$ cat config.mk
export PLATFORM = ihp-sg13g2
export DESIGN_NAME = lc3_execute_stage
export DESIGN_NICKNAME = d
export VERILOG_FILES = /design/src/rtl/lc3_execute_pkg.sv /design/src/rtl/lc3_execute_alu.sv /design/src/rtl/lc3_execute_stage.sv
export SDC_FILE = /design/constraint.sdc
export NUM_CORES = 1
export LEC_CHECK = 0
export BUFFER_PORTS_ARGS = -buffer_cell sg13g2_buf_2
export CAP_MARGIN = 30
export CORE_MARGIN = 30
export CORE_UTILIZATION = 60
export DETAILED_ROUTE_END_ITERATION = 8
export GPL_TIMING_DRIVEN = 0
export PLACE_DENSITY = 0.95
export SLEW_MARGIN = 20
export SYNTH_ARGS = -nofsm -noshare
export SYNTH_HDL_FRONTEND = slang
export SYNTH_HIERARCHICAL = 1
export SYNTH_SLANG_ARGS = --single-unit
$ cat constraint.sdc
create_clock -name clock -period 5.8 [get_ports clock]
set_clock_uncertainty 0.1 [all_clocks]
set_input_delay 1.16 -clock clock [delete_from_list [all_inputs] [get_ports clock]]
set_output_delay 1.16 -clock clock [all_outputs]
set_load 0.05 [all_outputs]
$ cat src/rtl/lc3_execute_pkg.sv
// lc3_execute_pkg: shared definitions for the LC3 execute stage.
//   - LC3 opcode encodings (IR[15:12])
//   - alu_control and pcselect1 encodings
//   - bit positions of the fields packed into E_Control
//   - sign-extension helpers and opcode classification functions
package lc3_execute_pkg;

   localparam int LC3_W = 16;

   localparam logic [3:0] OP_BR  = 4'b0000;
   localparam logic [3:0] OP_ADD = 4'b0001;
   localparam logic [3:0] OP_LD  = 4'b0010;
   localparam logic [3:0] OP_ST  = 4'b0011;
   localparam logic [3:0] OP_JSR = 4'b0100;
   localparam logic [3:0] OP_AND = 4'b0101;
   localparam logic [3:0] OP_LDR = 4'b0110;
   localparam logic [3:0] OP_STR = 4'b0111;
   localparam logic [3:0] OP_NOT = 4'b1001;
   localparam logic [3:0] OP_LDI = 4'b1010;
   localparam logic [3:0] OP_STI = 4'b1011;
   localparam logic [3:0] OP_JMP = 4'b1100;
   localparam logic [3:0] OP_LEA = 4'b1110;

   // Encoding 2'b11 is deliberately not named: the ALU returns zero for it.
   typedef enum logic [1:0] {
      ALU_ADD = 2'b00,
      ALU_AND = 2'b01,
      ALU_NOT = 2'b10
   } alu_ctrl_e;

   typedef enum logic [1:0] {
      PC1_OFF11 = 2'b00,
      PC1_OFF9  = 2'b01,
      PC1_OFF6  = 2'b10,
      PC1_ZERO  = 2'b11
   } pcsel1_e;

   // E_Control = {alu_control[1:0], pcselect1[1:0], pcselect2, op2select}
   localparam int EC_ALU_HI  = 5;
   localparam int EC_ALU_LO  = 4;
   localparam int EC_PCS1_HI = 3;
   localparam int EC_PCS1_LO = 2;
   localparam int EC_PCS2    = 1;
   localparam int EC_OP2SEL  = 0;

   function automatic logic [LC3_W-1:0] sext5(input logic [4:0] v);
      return {{(LC3_W-5){v[4]}}, v};
   endfunction

   function automatic logic [LC3_W-1:0] sext6(input logic [5:0] v);
      return {{(LC3_W-6){v[5]}}, v};
   endfunction

   function automatic logic [LC3_W-1:0] sext9(input logic [8:0] v);
      return {{(LC3_W-9){v[8]}}, v};
   endfunction

   function automatic logic [LC3_W-1:0] sext11(input logic [10:0] v);
      return {{(LC3_W-11){v[10]}}, v};
   endfunction

   // Opcodes whose aluout is the ALU result rather than the computed address.
   function automatic logic is_alu_op(input logic [3:0] op);
      return (op == OP_ADD) || (op == OP_AND) || (op == OP_NOT);
   endfunction

   // Opcodes that write a destination register.
   function automatic logic writes_dr(input logic [3:0] op);
      return (op == OP_ADD) || (op == OP_AND) || (op == OP_NOT) ||
             (op == OP_LD)  || (op == OP_LDR) || (op == OP_LDI) ||
             (op == OP_LEA);
   endfunction

   // Stores carry their data register in IR[11:9] instead of IR[2:0].
   function automatic logic is_store_op(input logic [3:0] op);
      return (op == OP_ST) || (op == OP_STR) || (op == OP_STI);
   endfunction

endpackage

$ cat src/rtl/lc3_execute_alu.sv
// lc3_execute_alu: purely combinational LC3 ALU.
//   a, b         : operands (DATA_W bits)
//   alu_control  : 00 add, 01 and, 10 not a, 11 zero
//   result       : selected result
module lc3_execute_alu
   import lc3_execute_pkg::*;
#(
   parameter int DATA_W = LC3_W
) (
   input  logic [DATA_W-1:0] a,
   input  logic [DATA_W-1:0] b,
   input  logic [1:0]        alu_control,
   output logic [DATA_W-1:0] result
);

   logic [DATA_W-1:0] sum_bits;
   logic [DATA_W-1:0] and_bits;
   logic [DATA_W-1:0] not_bits;

   assign sum_bits = a + b;

   for (genvar gi = 0; gi < DATA_W; gi++) begin : g_bitwise
      assign and_bits[gi] = a[gi] & b[gi];
      assign not_bits[gi] = ~a[gi];
   end

   always_comb begin
      result = '0;
      case (alu_control)
         ALU_ADD: result = sum_bits;
         ALU_AND: result = and_bits;
         ALU_NOT: result = not_bits;
         default: result = '0;
      endcase
   end

endmodule

$ cat src/rtl/lc3_execute_stage.sv
// lc3_execute_stage: LC3 execute pipeline stage.
//   Inputs : clock, reset (async active-low), E_Control, IR, npc_in,
//            bypass_alu_1/2, bypass_mem_1/2, VSR1, VSR2, W_Control_in,
//            Mem_Control_in, enable_execute, Mem_Bypass_Val
//   Outputs: aluout, pcout, W_Control_out, Mem_Control_out, M_Data, dr, NZP
//            (registered on enable_execute), sr1, sr2 (combinational)
//   Forwarded operands come from the stage's own held aluout (ALU bypass,
//   highest priority) or from Mem_Bypass_Val.
module lc3_execute_stage
   import lc3_execute_pkg::*;
#(
   parameter int DATA_W     = LC3_W,
   parameter int REG_ADDR_W = 3
) (
   input  logic                  clock,
   input  logic                  reset,
   input  logic [5:0]            E_Control,
   input  logic [DATA_W-1:0]     IR,
   input  logic [DATA_W-1:0]     npc_in,
   input  logic                  bypass_alu_1,
   input  logic                  bypass_alu_2,
   input  logic                  bypass_mem_1,
   input  logic                  bypass_mem_2,
   input  logic [DATA_W-1:0]     VSR1,
   input  logic [DATA_W-1:0]     VSR2,
   input  logic [1:0]            W_Control_in,
   input  logic                  Mem_Control_in,
   input  logic                  enable_execute,
   input  logic [DATA_W-1:0]     Mem_Bypass_Val,
   output logic [DATA_W-1:0]     aluout,
   output logic [DATA_W-1:0]     pcout,
   output logic [1:0]            W_Control_out,
   output logic                  Mem_Control_out,
   output logic [DATA_W-1:0]     M_Data,
   output logic [REG_ADDR_W-1:0] dr,
   output logic [2:0]            NZP,
   output logic [REG_ADDR_W-1:0] sr1,
   output logic [REG_ADDR_W-1:0] sr2
);

   logic [3:0]            opcode;
   logic [1:0]            alu_control;
   logic [1:0]            pcselect1;
   logic                  pcselect2;
   logic                  op2select;

   logic [DATA_W-1:0]     operand_a;
   logic [DATA_W-1:0]     src_b;
   logic [DATA_W-1:0]     operand_b;
   logic [DATA_W-1:0]     alu_result;
   logic [DATA_W-1:0]     addr_offset;
   logic [DATA_W-1:0]     addr_base;
   logic [DATA_W-1:0]     addr_sum;

   logic [DATA_W-1:0]     aluout_reg,  aluout_next;
   logic [DATA_W-1:0]     pcout_reg,   pcout_next;
   logic [1:0]            w_ctrl_reg,  w_ctrl_next;
   logic                  mem_ctrl_reg, mem_ctrl_next;
   logic [DATA_W-1:0]     m_data_reg,  m_data_next;
   logic [REG_ADDR_W-1:0] dr_reg,      dr_next;
   logic [2:0]            nzp_reg,     nzp_next;

   assign opcode      = IR[15:12];
   assign alu_control = E_Control[EC_ALU_HI:EC_ALU_LO];
   assign pcselect1   = E_Control[EC_PCS1_HI:EC_PCS1_LO];
   assign pcselect2   = E_Control[EC_PCS2];
   assign op2select   = E_Control[EC_OP2SEL];

   assign sr1 = IR[8:6];
   assign sr2 = is_store_op(opcode) ? IR[11:9] : IR[2:0];

   // Forwarding muxes: ALU bypass reads the currently held aluout register,
   // so it stays correct across stall cycles.
   always_comb begin
      operand_a = VSR1;
      if (bypass_alu_1)
         operand_a = aluout_reg;
      else if (bypass_mem_1)
         operand_a = Mem_Bypass_Val;
   end

   always_comb begin
      src_b = VSR2;
      if (bypass_alu_2)
         src_b = aluout_reg;
      else if (bypass_mem_2)
         src_b = Mem_Bypass_Val;
   end

   assign operand_b = op2select ? src_b : sext5(IR[4:0]);

   lc3_execute_alu #(
      .DATA_W(DATA_W)
   ) u_alu (
      .a           (operand_a),
      .b           (operand_b),
      .alu_control (alu_control),
      .result      (alu_result)
   );

   // Address generation: base + sign-extended offset, wrapping at 16 bits.
   always_comb begin
      addr_offset = '0;
      case (pcsel1_e'(pcselect1))
         PC1_OFF11: addr_offset = sext11(IR[10:0]);
         PC1_OFF9:  addr_offset = sext9(IR[8:0]);
         PC1_OFF6:  addr_offset = sext6(IR[5:0]);
         PC1_ZERO:  addr_offset = '0;
         default:   addr_offset = '0;
      endcase
   end

   assign addr_base = pcselect2 ? npc_in : operand_a;
   assign addr_sum  = addr_base + addr_offset;

   always_comb begin
      aluout_next   = aluout_reg;
      pcout_next    = pcout_reg;
      w_ctrl_next   = w_ctrl_reg;
      mem_ctrl_next = mem_ctrl_reg;
      m_data_next   = m_data_reg;
      dr_next       = dr_reg;
      // NZP is a one-shot: it clears on any non-capturing edge so a branch
      // is only presented to the next stage once.
      nzp_next      = '0;
      if (enable_execute) begin
         aluout_next   = is_alu_op(opcode) ? alu_result : addr_sum;
         pcout_next    = addr_sum;
         w_ctrl_next   = W_Control_in;
         mem_ctrl_next = Mem_Control_in;
         m_data_next   = src_b;
         dr_next       = writes_dr(opcode) ? IR[11:9] : '0;
         if (opcode == OP_BR)
            nzp_next = IR[11:9];
         else if (opcode == OP_JMP)
            nzp_next = 3'b111;
         else
            nzp_next = '0;
      end
   end

   always_ff @(posedge clock or negedge reset) begin
      if (!reset) begin
         aluout_reg   <= '0;
         pcout_reg    <= '0;
         w_ctrl_reg   <= '0;
         mem_ctrl_reg <= 1'b0;
         m_data_reg   <= '0;
         dr_reg       <= '0;
         nzp_reg      <= '0;
      end else begin
         aluout_reg   <= aluout_next;
         pcout_reg    <= pcout_next;
         w_ctrl_reg   <= w_ctrl_next;
         mem_ctrl_reg <= mem_ctrl_next;
         m_data_reg   <= m_data_next;
         dr_reg       <= dr_next;
         nzp_reg      <= nzp_next;
      end
   end

   assign aluout          = aluout_reg;
   assign pcout           = pcout_reg;
   assign W_Control_out   = w_ctrl_reg;
   assign Mem_Control_out = mem_ctrl_reg;
   assign M_Data          = m_data_reg;
   assign dr              = dr_reg;
   assign NZP             = nzp_reg;

endmodule

==> reports/results.txt, run 1 <==
Status -> finished, violations left
Violated checks -> max-fanout violations
Total number of vias -> 7274
Total count of max-transition violations in the final report -> 0
DRC Markers -> 0
Switching Share -> 36.8%
Standby leakage power -> 357 nW
Crit-path max cell delay -> 0.33 ns
Combinational group share of total power -> 41.3%
Count of cell types in the netlist -> 41
Die Y-Extent -> 192 um
Number of port buffers -> 150
Classification of the worst setup path -> input port to flip-flop
Routed wire length -> 33400 um
Hold-fix buffer count after cts -> 0
Clk Latency, worst-skew pair -> 0.34 ns
Antenna cells -> 0
Postcts setup bufs -> 0
R2R depth -> 19
Max Clock Freq -> 0.208 GHz
Cell-internal power -> 1.10 mW
Maximum number of pins on one net before global-route repair -> 17
Critical path origin -> bypass_alu_1
Worst Max-Slew Pin Slew -> 0.380 ns
Area of all sequential standard cells -> 2790 um^2
Share of power burned in the clock network -> 19.8%
VDD IR-drop max -> 1.45 mV
Pins over their fanout limit -> 1
Router iterations before antenna repair -> 5
Global placer's final weighted congestion -> 0.608
Placement row count -> 34
Top Usage Layer GRT -> Metal2
Setup repair after global routing missed its margin -> no
Final global-route overflow total -> 0
H-tree levels -> 4
Required time of the critical path -> 5.92 ns
Number of warning messages in the yosys log -> 4
Effective utilization at floorplan -> 62.0%
Startpoint class of the critical path -> input port
Number of I/O pins -> 159
Critical-path maximum fanout -> 8
Drt via density -> 6.89
Total net switching power -> 0.643 mW
Cell chain of the critical path -> buf_2 > buf_1 > buf_1 > buf_2 > buf_1 > buf_1 > buf_1 > nor2_1 > a21oi_1 > a221oi_1 > a221oi_1 > o21ai_1 > and3_2 > a221oi_1 > a221oi_1 > nor3_2 > or2_2 > o21ai_1 > a221oi_1 > o21ai_1 > and2_1 > a22oi_1 > nand2_1
Fin. Hold Viols -> 0
Place WS -> 0.899 ns
Total stage count of the critical path -> 23
Number of buffers and inverters on the critical path -> 7
Reg2Reg Setup Slack -> 2.63 ns
Slew margin rel. -> 84.9%
Standard cell with the maximum stage delay on the critical path -> a221oi_1
Chip width -> 192 um
Time the worst path needs with I/O delays and setup -> 4.80 ns
Area growth from synthesis to final layout -> 20.4%
Clock input transition at the sequential cells of the worst setup and hold paths -> 0.03 ns
Synthesized netlist net count -> 929
Well tap count -> 0
Post-synthesis area per instance -> 12.6 um^2
Number of buffers on the longest clock path -> 2
Destination of the worst register-to-register timing path -> aluout[14]$_DFFE_PN0P_
Portion of the clock cycle consumed by the worst path in the final layout -> 82.8%
Share of the yosys chip area belonging to registers -> 26.5%
Setup-violating endpoint count in the final report -> 0
Resized cells post-CTS -> 0
CTS tree -> done
Maximum capacitance violations -> 0
Core area -> 17000 um^2
Final core utilization -> 74.7%
Total negative slack for setup checks -> 0 ns
Antenna viol nets, final -> 0
Signal arrival time at the worst endpoint -> 4.92 ns
Primary FF master, synth -> dfrbpq_1
Synthesized instance count -> 833
Summed instance area of the synthesized netlist -> 10500 um^2
Worst path setup slack after routing -> 0.995 ns
Proportion of layout cells with a drive suffix above 1 -> 19.0%
GR Layer Usage Metal4 -> 1.07%
Die ar. -> 37000 um^2
Type of destination of the critical path -> flip-flop
Global-route wire length before repair -> 48900 um
Nets@finish -> 1147
Avg WL per Cell -> 31.7 um
Reg2Reg Launch Point -> aluout[0]$_DFFE_PN0P_
Top cell family by delay on the critical path -> compound AO/OA/AOI/OAI gates
Path type of the worst min-delay path -> flip-flop to flip-flop
Endpoint of the worst setup timing path -> aluout[14]$_DFFE_PN0P_
Power per cell area -> 138 nW/um^2
GR Layer Usage Metal3 -> 20.6%
Flop pwr share -> 39.0%
Area taken by multi-input logic gates -> 6900 um^2
Clock tree root driver cell -> buf_4
Antenna violations before repair -> 0
Initial DRC Count -> 621
Final Power -> 1.75 mW
CTS sink count -> 57
Via count of the first global-routing pass -> 6909
Number of clock buffers inserted by TritonCTS -> 17
Grt Metal2 use -> 26.4%
FILL cells -> 779
Yosys reg bits -> 57
GRT Resource Usage Total -> 11.8%
Post-DP HPWL -> 27500 um
-- layer usage --
layer   routed length [um]  up-vias
Metal5                 228        -
Metal1                   -     3378
Metal3               16000      548
Metal2               13900     3315
Metal4                3330       33
-- worst min-delay path by stage --
stage	depth (start not counted)	start	end	slack, ns
after floorplan	2	dr[0]$_DFFE_PN0P_	dr[0]$_DFFE_PN0P_	0.32
after global routing	2	pcout[7]$_DFFE_PN0P_	pcout[7]$_DFFE_PN0P_	0.21
after global placement	2	dr[0]$_DFFE_PN0P_	dr[0]$_DFFE_PN0P_	0.18
final	2	pcout[14]$_DFFE_PN0P_	pcout[14]$_DFFE_PN0P_	0.20
after detailed placement	2	dr[0]$_DFFE_PN0P_	dr[0]$_DFFE_PN0P_	0.19
after CTS	2	dr[0]$_DFFE_PN0P_	dr[0]$_DFFE_PN0P_	0.20
-- cell type report --
type                       count  share of cell area [%]
timing repair buffer         199                    13.6
clock inverter                 7                   0.301
buffer                        56                    4.28
sequential                    57                    22.0
clock buffer                  17                    3.09
inverter                      52                    2.23
multi-input combinational    668                    54.5
-- power by group through the flow --
stage / Clock (mW) / Combinational [mW] / Sequential (mW)
floorplan: 0 / 0.356 / 0.813
global placement: 0 / 0.679 / 0.680
detailed placement: 0 / 0.706 / 0.683
CTS: 0.346 / 0.711 / 0.680
global route: 0.364 / 0.769 / 0.687
finish: 0.346 / 0.722 / 0.681
-- tightest hold or removal path: stages, from the launching register on --
cell	delay [ns]
dfrbpq_1	0.18
nand2_1	0.04
o21ai_1	0.04
-- placed cells by master (no fill, tap or decap), types with 3 or more instances in the layout --
master / netlist / final
buf_1: 42 / 91
a21oi_1: 83 / 83
nand2b_1: 23 / 23
nand4_1: 13 / 13
nor2_1: 77 / 77
or2_1: 8 / 8
nand2_1: 98 / 98
mux2_1: 68 / 68
buf_8: 4 / 20
a21oi_2: 4 / 4
nor4_1: 5 / 5
or4_1: 3 / 3
xor2_1: 5 / 5
and2_1: 27 / 27
a22oi_1: 20 / 20
o21ai_1: 91 / 91
inv_1: 52 / 59
dfrbpq_1: 57 / 57
a21o_1: 27 / 27
a221oi_1: 14 / 14
nand3_1: 27 / 27
nor2b_1: 17 / 17
nor3_1: 14 / 14
buf_2: 6 / 156
or3_1: 5 / 5
nor3_2: 3 / 3
xnor2_1: 15 / 15
and4_1: 4 / 4
buf_4: 3 / 4
-- Yosys cell counts, drive strengths merged, types with 17 or more instances --
cell type | n | area, um^2
o21ai | 91 | 826
a21o | 27 | 343
and2 | 28 | 256
a22oi | 20 | 217
dfrbpq | 57 | 2790
nor2 | 78 | 570
nor2b | 17 | 154
a21oi | 87 | 811
buf | 56 | 543
mux2 | 70 | 1270
nand2b | 23 | 209
inv | 52 | 283
nor3 | 17 | 176
nand2 | 99 | 722
nand3 | 27 | 245
-- cells by family (layout without fill, tap and decap cells) --
group                  count (synthesis)  after routing  synth area share [%]
AND/OR/NAND/NOR                      339            339                  27.9
XOR/XNOR                              20             20                  2.76
flip-flops                            57             57                  26.5
buffers and inverters                108            331                  7.85
multiplexers                          70             70                  12.1
AO/OA/AOI/OAI                        239            239                  22.8
-- metrics by stage --
| stage | cells | instance area, um^2 | hold WS (ns) |
|---|---|---|---|
| 2_1_floorplan | 833 | 10500 | 0.316 |
| 3_3_place_gp | 983 | 11900 | 0.179 |
| 3_5_place_dp | 1032 | 12200 | 0.185 |
| 4_1_cts | 1056 | 12700 | 0.197 |
| 5_1_grt | 1056 | 12700 | 0.212 |
| 6_report | 1056 | 12700 | 0.199 |
(Power assumes the default switching activity.)
==> run 2, diff against run 1 <==
--- a/config.mk
+++ b/config.mk
@@ -5,13 +5,14 @@
 export SDC_FILE = /design/constraint.sdc
 export NUM_CORES = 1
 export LEC_CHECK = 0
+export ABC_AREA = 1
 export BUFFER_PORTS_ARGS = -buffer_cell sg13g2_buf_2
 export CAP_MARGIN = 30
 export CORE_MARGIN = 30
-export CORE_UTILIZATION = 60
+export CORE_UTILIZATION = 55
 export DETAILED_ROUTE_END_ITERATION = 8
 export GPL_TIMING_DRIVEN = 0
-export PLACE_DENSITY = 0.95
+export PLACE_DENSITY = 0.93
 export SLEW_MARGIN = 20
 export SYNTH_ARGS = -nofsm -noshare
 export SYNTH_HDL_FRONTEND = slang
==> constraint.sdc (replaced) <==
create_clock -name clock -period 4.9 [get_ports clock]
set_clock_uncertainty 0.1 [all_clocks]
set_input_delay 0.98 -clock clock [delete_from_list [all_inputs] [get_ports clock]]
set_output_delay 0.98 -clock clock [all_outputs]
set_load 0.05 [all_outputs]
==> run 2 against run 1 <==
  * The flow still finishes with violations (max-fanout violations)
  * Worst setup slack improved by 0.0017 ns
  * Clock-buffer cell count unchanged
  * Worst hold slack got worse by 0.0018 ns
  * Combinational power down 6.4%
  * Sequential power is 13% higher
  * Critical path type unchanged
  * Critical endpoint unchanged
  * Largest power group is now sequential cells
==> reports/results.txt, run 2 <==
Placement row count -> 33
Type of destination of the critical path -> flip-flop
Reg2Reg Launch Point -> aluout[0]$_DFFE_PN0P_
R2R depth -> 27
Destination of the worst register-to-register timing path -> aluout[14]$_DFFE_PN0P_
Synthesized instance count -> 732
Area growth from synthesis to final layout -> 23.9%
Portion of the clock cycle consumed by the worst path in the final layout -> 79.7%
Most common cell after layout, fill and taps aside -> buf_2
Initial DRC Count -> 574
Number of port buffers -> 153
Worst Hold Launch -> pcout[2]$_DFFE_PN0P_
Number of buffers on the longest clock path -> 2
Signal arrival time at the worst endpoint -> 4.02 ns
Well tap count -> 0
Clock input transition at the sequential cells of the worst setup and hold paths -> 0.03 ns
Total number of vias -> 5841
DRC Markers -> 0
Post-synthesis area per instance -> 12.0 um^2
Fin. Hold Viols -> 0
Antenna violations before repair -> 0
Top post-synthesis cells by count -> 102 x a21oi_1, 96 x o21ai_1, 91 x nand2_1, 89 x inv_1, 61 x nor2_1
Proportion of layout cells with a drive suffix above 1 -> 24.8%
Clk Latency, worst-skew pair -> 0.33 ns
Endpoint of the worst setup timing path -> aluout[14]$_DFFE_PN0P_
Critical-path maximum fanout -> 8
Synthesized netlist net count -> 828
Routed wire length -> 27600 um
Crit-path max cell delay -> 0.26 ns
Avg WL per Cell -> 29.1 um
Amount of wire on Metal3 after detailed routing -> 11600 um
Chip width -> 187 um
Reg2Reg Setup Slack -> 2.23 ns
Startpoint class of the critical path -> input port
Share of the yosys chip area belonging to registers -> 31.7%
Postcts setup bufs -> 0
Most repeated cell in the gate-level netlist after synthesis -> a21oi_1
Drt via density -> 6.15
Antenna viol nets, final -> 0
Total count of max-transition violations in the final report -> 0
Metal4 wire length -> 2870 um
Final global-route overflow total -> 0
GRT Resource Usage Total -> 10.5%
Number of I/O pins -> 159
Crit path top cell by count -> nand2_2
Main area contributors after synthesis -> dfrbpq_1 32%, a21oi_1 10%, o21ai_1 9.9%, nand2_1 7.5%, inv_1 5.5%
Classification of the worst setup path -> input port to flip-flop
Core area -> 15700 um^2
Required time of the critical path -> 5.02 ns
Via count of the first global-routing pass -> 5504
Hold-fix buffer count after cts -> 0
Final core utilization -> 69.4%
Max Clock Freq -> 0.256 GHz
Maximum capacitance violations -> 0
Cell type with the highest aggregate area in the netlist -> dfrbpq_1
Number of warning messages in the yosys log -> 4
Worst Max-Slew Pin Slew -> 0.392 ns
Setup-violating endpoint count in the final report -> 0
CTS tree -> done
Critical path origin -> bypass_alu_2
Status -> finished, violations left
Maximum number of pins on one net before global-route repair -> 17
Standby leakage power -> 374 nW
Post-DP HPWL -> 23400 um
Pins over their fanout limit -> 1
Summed instance area of the synthesized netlist -> 8820 um^2
Primary FF master, synth -> dfrbpq_1
Effective utilization at floorplan -> 56.0%
Time the worst path needs with I/O delays and setup -> 3.90 ns
Commonest cells after routing, fill and taps aside -> 158 x buf_2, 102 x a21oi_1, 96 x inv_1, 96 x o21ai_1, 91 x nand2_1
Total negative slack for setup checks -> 0 ns
VDD IR-drop max -> 5.28 mV
Clock tree root driver cell -> buf_4
Standard cell with the maximum stage delay on the critical path -> buf_1
Die Y-Extent -> 187 um
Violated checks -> max-fanout violations
Nets@finish -> 1040
CTS sink count -> 57
Antenna cells -> 0
Router iterations before antenna repair -> 5
Die ar. -> 34800 um^2
Setup repair after global routing missed its margin -> no
Number of clock buffers inserted by TritonCTS -> 17
Slew margin rel. -> 84.3%
Global-route wire length before repair -> 39800 um
Global placer's final weighted congestion -> 0.594
Resized cells post-CTS -> 0
Fraction of post-synthesis cell area in the top cell type by area -> 31.7%
H-tree levels -> 4
Count of cell types in the netlist -> 29
WL Metal2 -> 13100 um
Power per cell area -> 169 nW/um^2
Path type of the worst min-delay path -> flip-flop to flip-flop
Yosys reg bits -> 57
run 2: cell types whose count changed after synthesis, sizes merged, moves of 7 or more:
| cell | delta |
|---|---|
| nor3 | -17 |
| buf | -16 |
| nand2 | +33 |
| a21o | -24 |
| nor4 | -7 |
| a22oi | +8 |
| a21oi | +17 |
| inv | +41 |
| mux2 | -54 |
| and2 | -25 |
| or2 | -10 |
| nand4 | -12 |
| a221oi | -13 |
| nor2 | -13 |
run 2: through the flow:
stage          setup WS, ns  hold slack [ns]  cell area, um^2  power [mW]  instances
2_1_floorplan          1.49            0.319             8820        1.23        732
3_3_place_gp          0.922            0.184            10200        1.42        885
3_5_place_dp          0.705            0.187            10500        1.44        925
4_1_cts                1.06            0.198            10900        1.84        949
5_1_grt               0.705            0.212            10900        1.93        949
6_report              0.997            0.197            10900        1.84        949
run 2: kinds of logic (layout without fill, tap and decap cells):
group | count (synthesis) | after routing | synth area share (%)
muxes | 16 | 16 | 3.29
buffers and inverters | 133 | 350 | 10.1
DFF | 57 | 57 | 31.7
and+or+nand+nor | 266 | 266 | 25.6
xor gates and xnor gates | 28 | 28 | 4.61
AOI/OAI and AO/OA | 232 | 232 | 24.7
run 2: how the worst min path moves through the flow:
stage,end,slack [ns],cells past startpoint
after floorplan,M_Data[0]$_DFFE_PN0P_,0.32,2
after CTS,M_Data[2]$_DFFE_PN0P_,0.20,2
after global routing,pcout[7]$_DFFE_PN0P_,0.21,2
after detailed placement,M_Data[8]$_DFFE_PN0P_,0.19,2
final,pcout[2]$_DFFE_PN0P_,0.20,2
after global placement,pcout[6]$_DFFE_PN0P_,0.18,2
run 2: cell type report:
cell class / count / area [um^2]
flip-flops and latches: 57 / 2790
plain buffers: 40 / 352
multi-input cells: 542 / 5130
inverters: 93 / 541
fillers: 810 / 4820
clock inverters: 7 / 38.1
repair buffers: 193 / 1680
clock buffers: 17 / 392
run 2: critical path: cells and delay by family:
family,cells,cell delay [ns]
buffers and inverters,4,0.76
AOI/OAI and AO/OA,5,0.71
and+or+nand+nor,22,1.56
run 2: layer usage:
layer	up-vias	part of all wire (%)	track usage (%)
Metal5	-	0.087	0
Metal4	2	10	0.985
Metal3	378	42	15.4
Metal2	2582	47	27.2
Metal1	2879	-	-
run 2: report_power, final:
part           switching, mW  total [mW]  internal (mW)
sequential            0.0347       0.769          0.734
combinational          0.458       0.676          0.217
clock                  0.149       0.400          0.250
total                  0.642        1.84           1.20
==> run 3, diff against run 2 <==
--- a/config.mk
+++ b/config.mk
@@ -5,14 +5,14 @@
 export SDC_FILE = /design/constraint.sdc
 export NUM_CORES = 1
 export LEC_CHECK = 0
-export ABC_AREA = 1
+export ABC_AREA = 0
 export BUFFER_PORTS_ARGS = -buffer_cell sg13g2_buf_2
 export CAP_MARGIN = 30
 export CORE_MARGIN = 30
-export CORE_UTILIZATION = 55
+export CORE_UTILIZATION = 51
 export DETAILED_ROUTE_END_ITERATION = 8
 export GPL_TIMING_DRIVEN = 0
-export PLACE_DENSITY = 0.93
+export PLACE_DENSITY = 0.89
 export SLEW_MARGIN = 20
 export SYNTH_ARGS = -nofsm -noshare
 export SYNTH_HDL_FRONTEND = slang
==> constraint.sdc (replaced) <==
create_clock -name clock -period 3.1 [get_ports clock]
set_clock_uncertainty 0.1 [all_clocks]
set_input_delay 0.62 -clock clock [delete_from_list [all_inputs] [get_ports clock]]
set_output_delay 0.62 -clock clock [all_outputs]
set_load 0.05 [all_outputs]
==> run 3 against run 2 <==
  * Sequential share of layout area down 6.1 points
  * Combinational power is 130% higher
  * Die area is 19% higher
  * Sequential power rose by 65%
  * The run ends with max-fanout violations, negative setup slack unresolved
  * Core utilization rose by 2.4 points
  * Worst setup slack worse by 1.2 ns
  * Highest routed layer unchanged
  * Power is 110% higher
==> reports/results.txt, run 3 (synthesis results as in run 1) <==
Status -> finished, violations left
Violated checks -> max-fanout violations, negative setup slack
Path type of the worst min-delay path -> flip-flop to flip-flop
Setup repair after global routing missed its margin -> yes
Well tap count -> 0
Drt via density -> 6.85
H-tree levels -> 4
Standby leakage power -> 480 nW
Critical-path maximum fanout -> 8
Clock input transition at the sequential cells of the worst setup and hold paths -> 0.03 ns
Amount of wire on Metal3 after detailed routing -> 16800 um
Number of port buffers -> 150
Destination of the worst register-to-register timing path -> aluout[15]$_DFFE_PN0P_
Proportion of layout cells with a drive suffix above 1 -> 23.7%
WL Metal2 -> 15900 um
VDD IR-drop max -> 7.31 mV
Fin. Hold Viols -> 0
Total net switching power -> 1.36 mW
Critical path origin -> bypass_alu_2
Flop pwr share -> 32.5%
Classification of the worst setup path -> input port to flip-flop
Final standard cell count with taps included and fillers excluded -> 1149
Total negative slack for setup checks -> -0.928 ns
Via count of the first global-routing pass -> 7206
Clk Latency, worst-skew pair -> 0.29 ns
Setup-violating endpoint count in the final report -> 10
Switching Share -> 34.7%
Signal arrival time at the worst endpoint -> 3.42 ns
Global placer's final weighted congestion -> 0.619
CTS tree -> done
Slew margin rel. -> 83.9%
Hold-fix buffer count after cts -> 0
Clock tree root driver cell -> buf_8
Worst Hold Launch -> pcout[4]$_DFFE_PN0P_
Maximum number of pins on one net before global-route repair -> 17
Global-route wire length before repair -> 53600 um
Type of destination of the critical path -> flip-flop
Die Y-Extent -> 204 um
Die ar. -> 41500 um^2
R2R depth -> 21
Commonest cells after routing, fill and taps aside -> 172 x buf_2, 150 x buf_1, 97 x nand2_1
Number of clock buffers inserted by TritonCTS -> 17
Core area -> 20000 um^2
Final global-route overflow total -> 0
DRC Markers -> 0
Post-DP HPWL -> 27400 um
Area growth from synthesis to final layout -> 36.4%
WHS Path Cells -> 2
Avg WL per Cell -> 33.1 um
Reg2Reg Launch Point -> aluout[0]$_DFFE_PN0P_
GRT Resource Usage Total -> 11.5%
Number of buffers on the longest clock path -> 2
Placement row count -> 37
Effective utilization at floorplan -> 52.6%
Share of power burned in the clock network -> 28.0%
Number of I/O pins -> 159
CTS sink count -> 57
Cell-internal power -> 2.56 mW
End point of the most critical hold path -> pcout[4]$_DFFE_PN0P_
Count of placed standard cells including taps -> 1032
Total count of max-transition violations in the final report -> 0
Startpoint class of the critical path -> input port
Max layer used -> Metal5
Total number of vias -> 7876
Final hold slack -> 0.192 ns
Antenna viol nets, final -> 0
Max Clock Freq -> 0.299 GHz
Antenna cells -> 0
Chip width -> 204 um
Routed wire length -> 38100 um
Time the worst path needs with I/O delays and setup -> 3.34 ns
Final core utilization -> 71.7%
Nets@finish -> 1240
Most common cell after layout, fill and taps aside -> buf_2
Metal4 wire length -> 5150 um
Portion of the clock cycle consumed by the worst path in the final layout -> 108%
Reg2Reg Setup Slack -> 0.14 ns
Combinational group share of total power -> 39.5%
Power per cell area -> 273 nW/um^2
Worst path setup slack after routing -> -0.245 ns
Initial DRC Count -> 721
Maximum capacitance violations -> 0
Worst Max-Slew Pin Slew -> 0.404 ns
Pins over their fanout limit -> 1
Required time of the critical path -> 3.17 ns
Router iterations before antenna repair -> 5
Antenna violations before repair -> 0
==> run 3: how the worst max path moves through the flow <==
stage                                   to  slack [ns]  cells after the start
finish              aluout[15]$_DFFE_PN0P_       -0.24                     23
global route        aluout[14]$_DFFE_PN0P_       -0.34                     23
floorplan           aluout[15]$_DFFE_PN0P_       -0.05                     21
detailed placement  aluout[15]$_DFFE_PN0P_       -1.30                     24
global placement    aluout[15]$_DFFE_PN0P_       -0.57                     21
CTS                 aluout[15]$_DFFE_PN0P_       -0.03                     25
==> run 3: power groups by stage <==
stage	registers [mW]	clock network, mW	logic (mW)
after floorplan	1.52	0	0.677
after global placement	1.27	0	1.29
after detailed placement	1.27	0	1.33
after CTS	1.27	1.10	1.44
after global routing	1.29	1.14	1.63
final	1.27	1.10	1.55
==> run 3: through the flow <==
stage	cell area (um^2)	worst slack, ns	power [mW]
6_report	14400	-0.245	3.92
3_5_place_dp	12400	-1.30	2.60
4_1_cts	14100	-0.0306	3.81
5_1_grt	14400	-0.343	4.06
3_3_place_gp	12000	-0.575	2.56
2_1_floorplan	10700	-0.0503	2.20
==> run 3: what timing repair did <==
action | in CTS | in global routing
pin swaps | 30 | 41
endpoints found under the hold margin | 0 | 0
endpoints found under the setup margin | 11 | 17
setup buffers | 80 | 27
resized for setup | 56 | 30
==> run 3: per-layer routing <==
layer | track usage [%] | vias to the layer above
Metal5 | 0 | -
Metal4 | 2.43 | 48
Metal3 | 18.5 | 707
Metal2 | 26.2 | 3548
Metal1 | - | 3573
==> run 3: cell type report <==
cell class / instances / area [um^2]
Clock inverter: 7 / 38.1
Buffer: 54 / 689
Sequential cell: 57 / 2790
Timing Repair Buffer: 294 / 2740
Fill cell: 905 / 5650
Clock buffer: 17 / 749
Inverter: 52 / 287
Multi-Input combinational cell: 668 / 7060
==> run 3: critical path, cell delays in order <==
cell and delay, ns:
buf_2 0.10, buf_2 0.10, buf_4 0.11, nand2_1 0.05, o21ai_1 0.09, buf_1 0.09, a21o_2 0.16, and2_1 0.10
or4_2 0.25, a221oi_1 0.10, buf_2 0.13, a21o_1 0.11, a21oi_1 0.08, o21ai_1 0.23, a221oi_1 0.18, nor3_2 0.18
nor3_2 0.06, o21ai_1 0.14, mux2_1 0.19, a21o_1 0.13, and2_1 0.08, a22oi_1 0.08, nand2_1 0.06
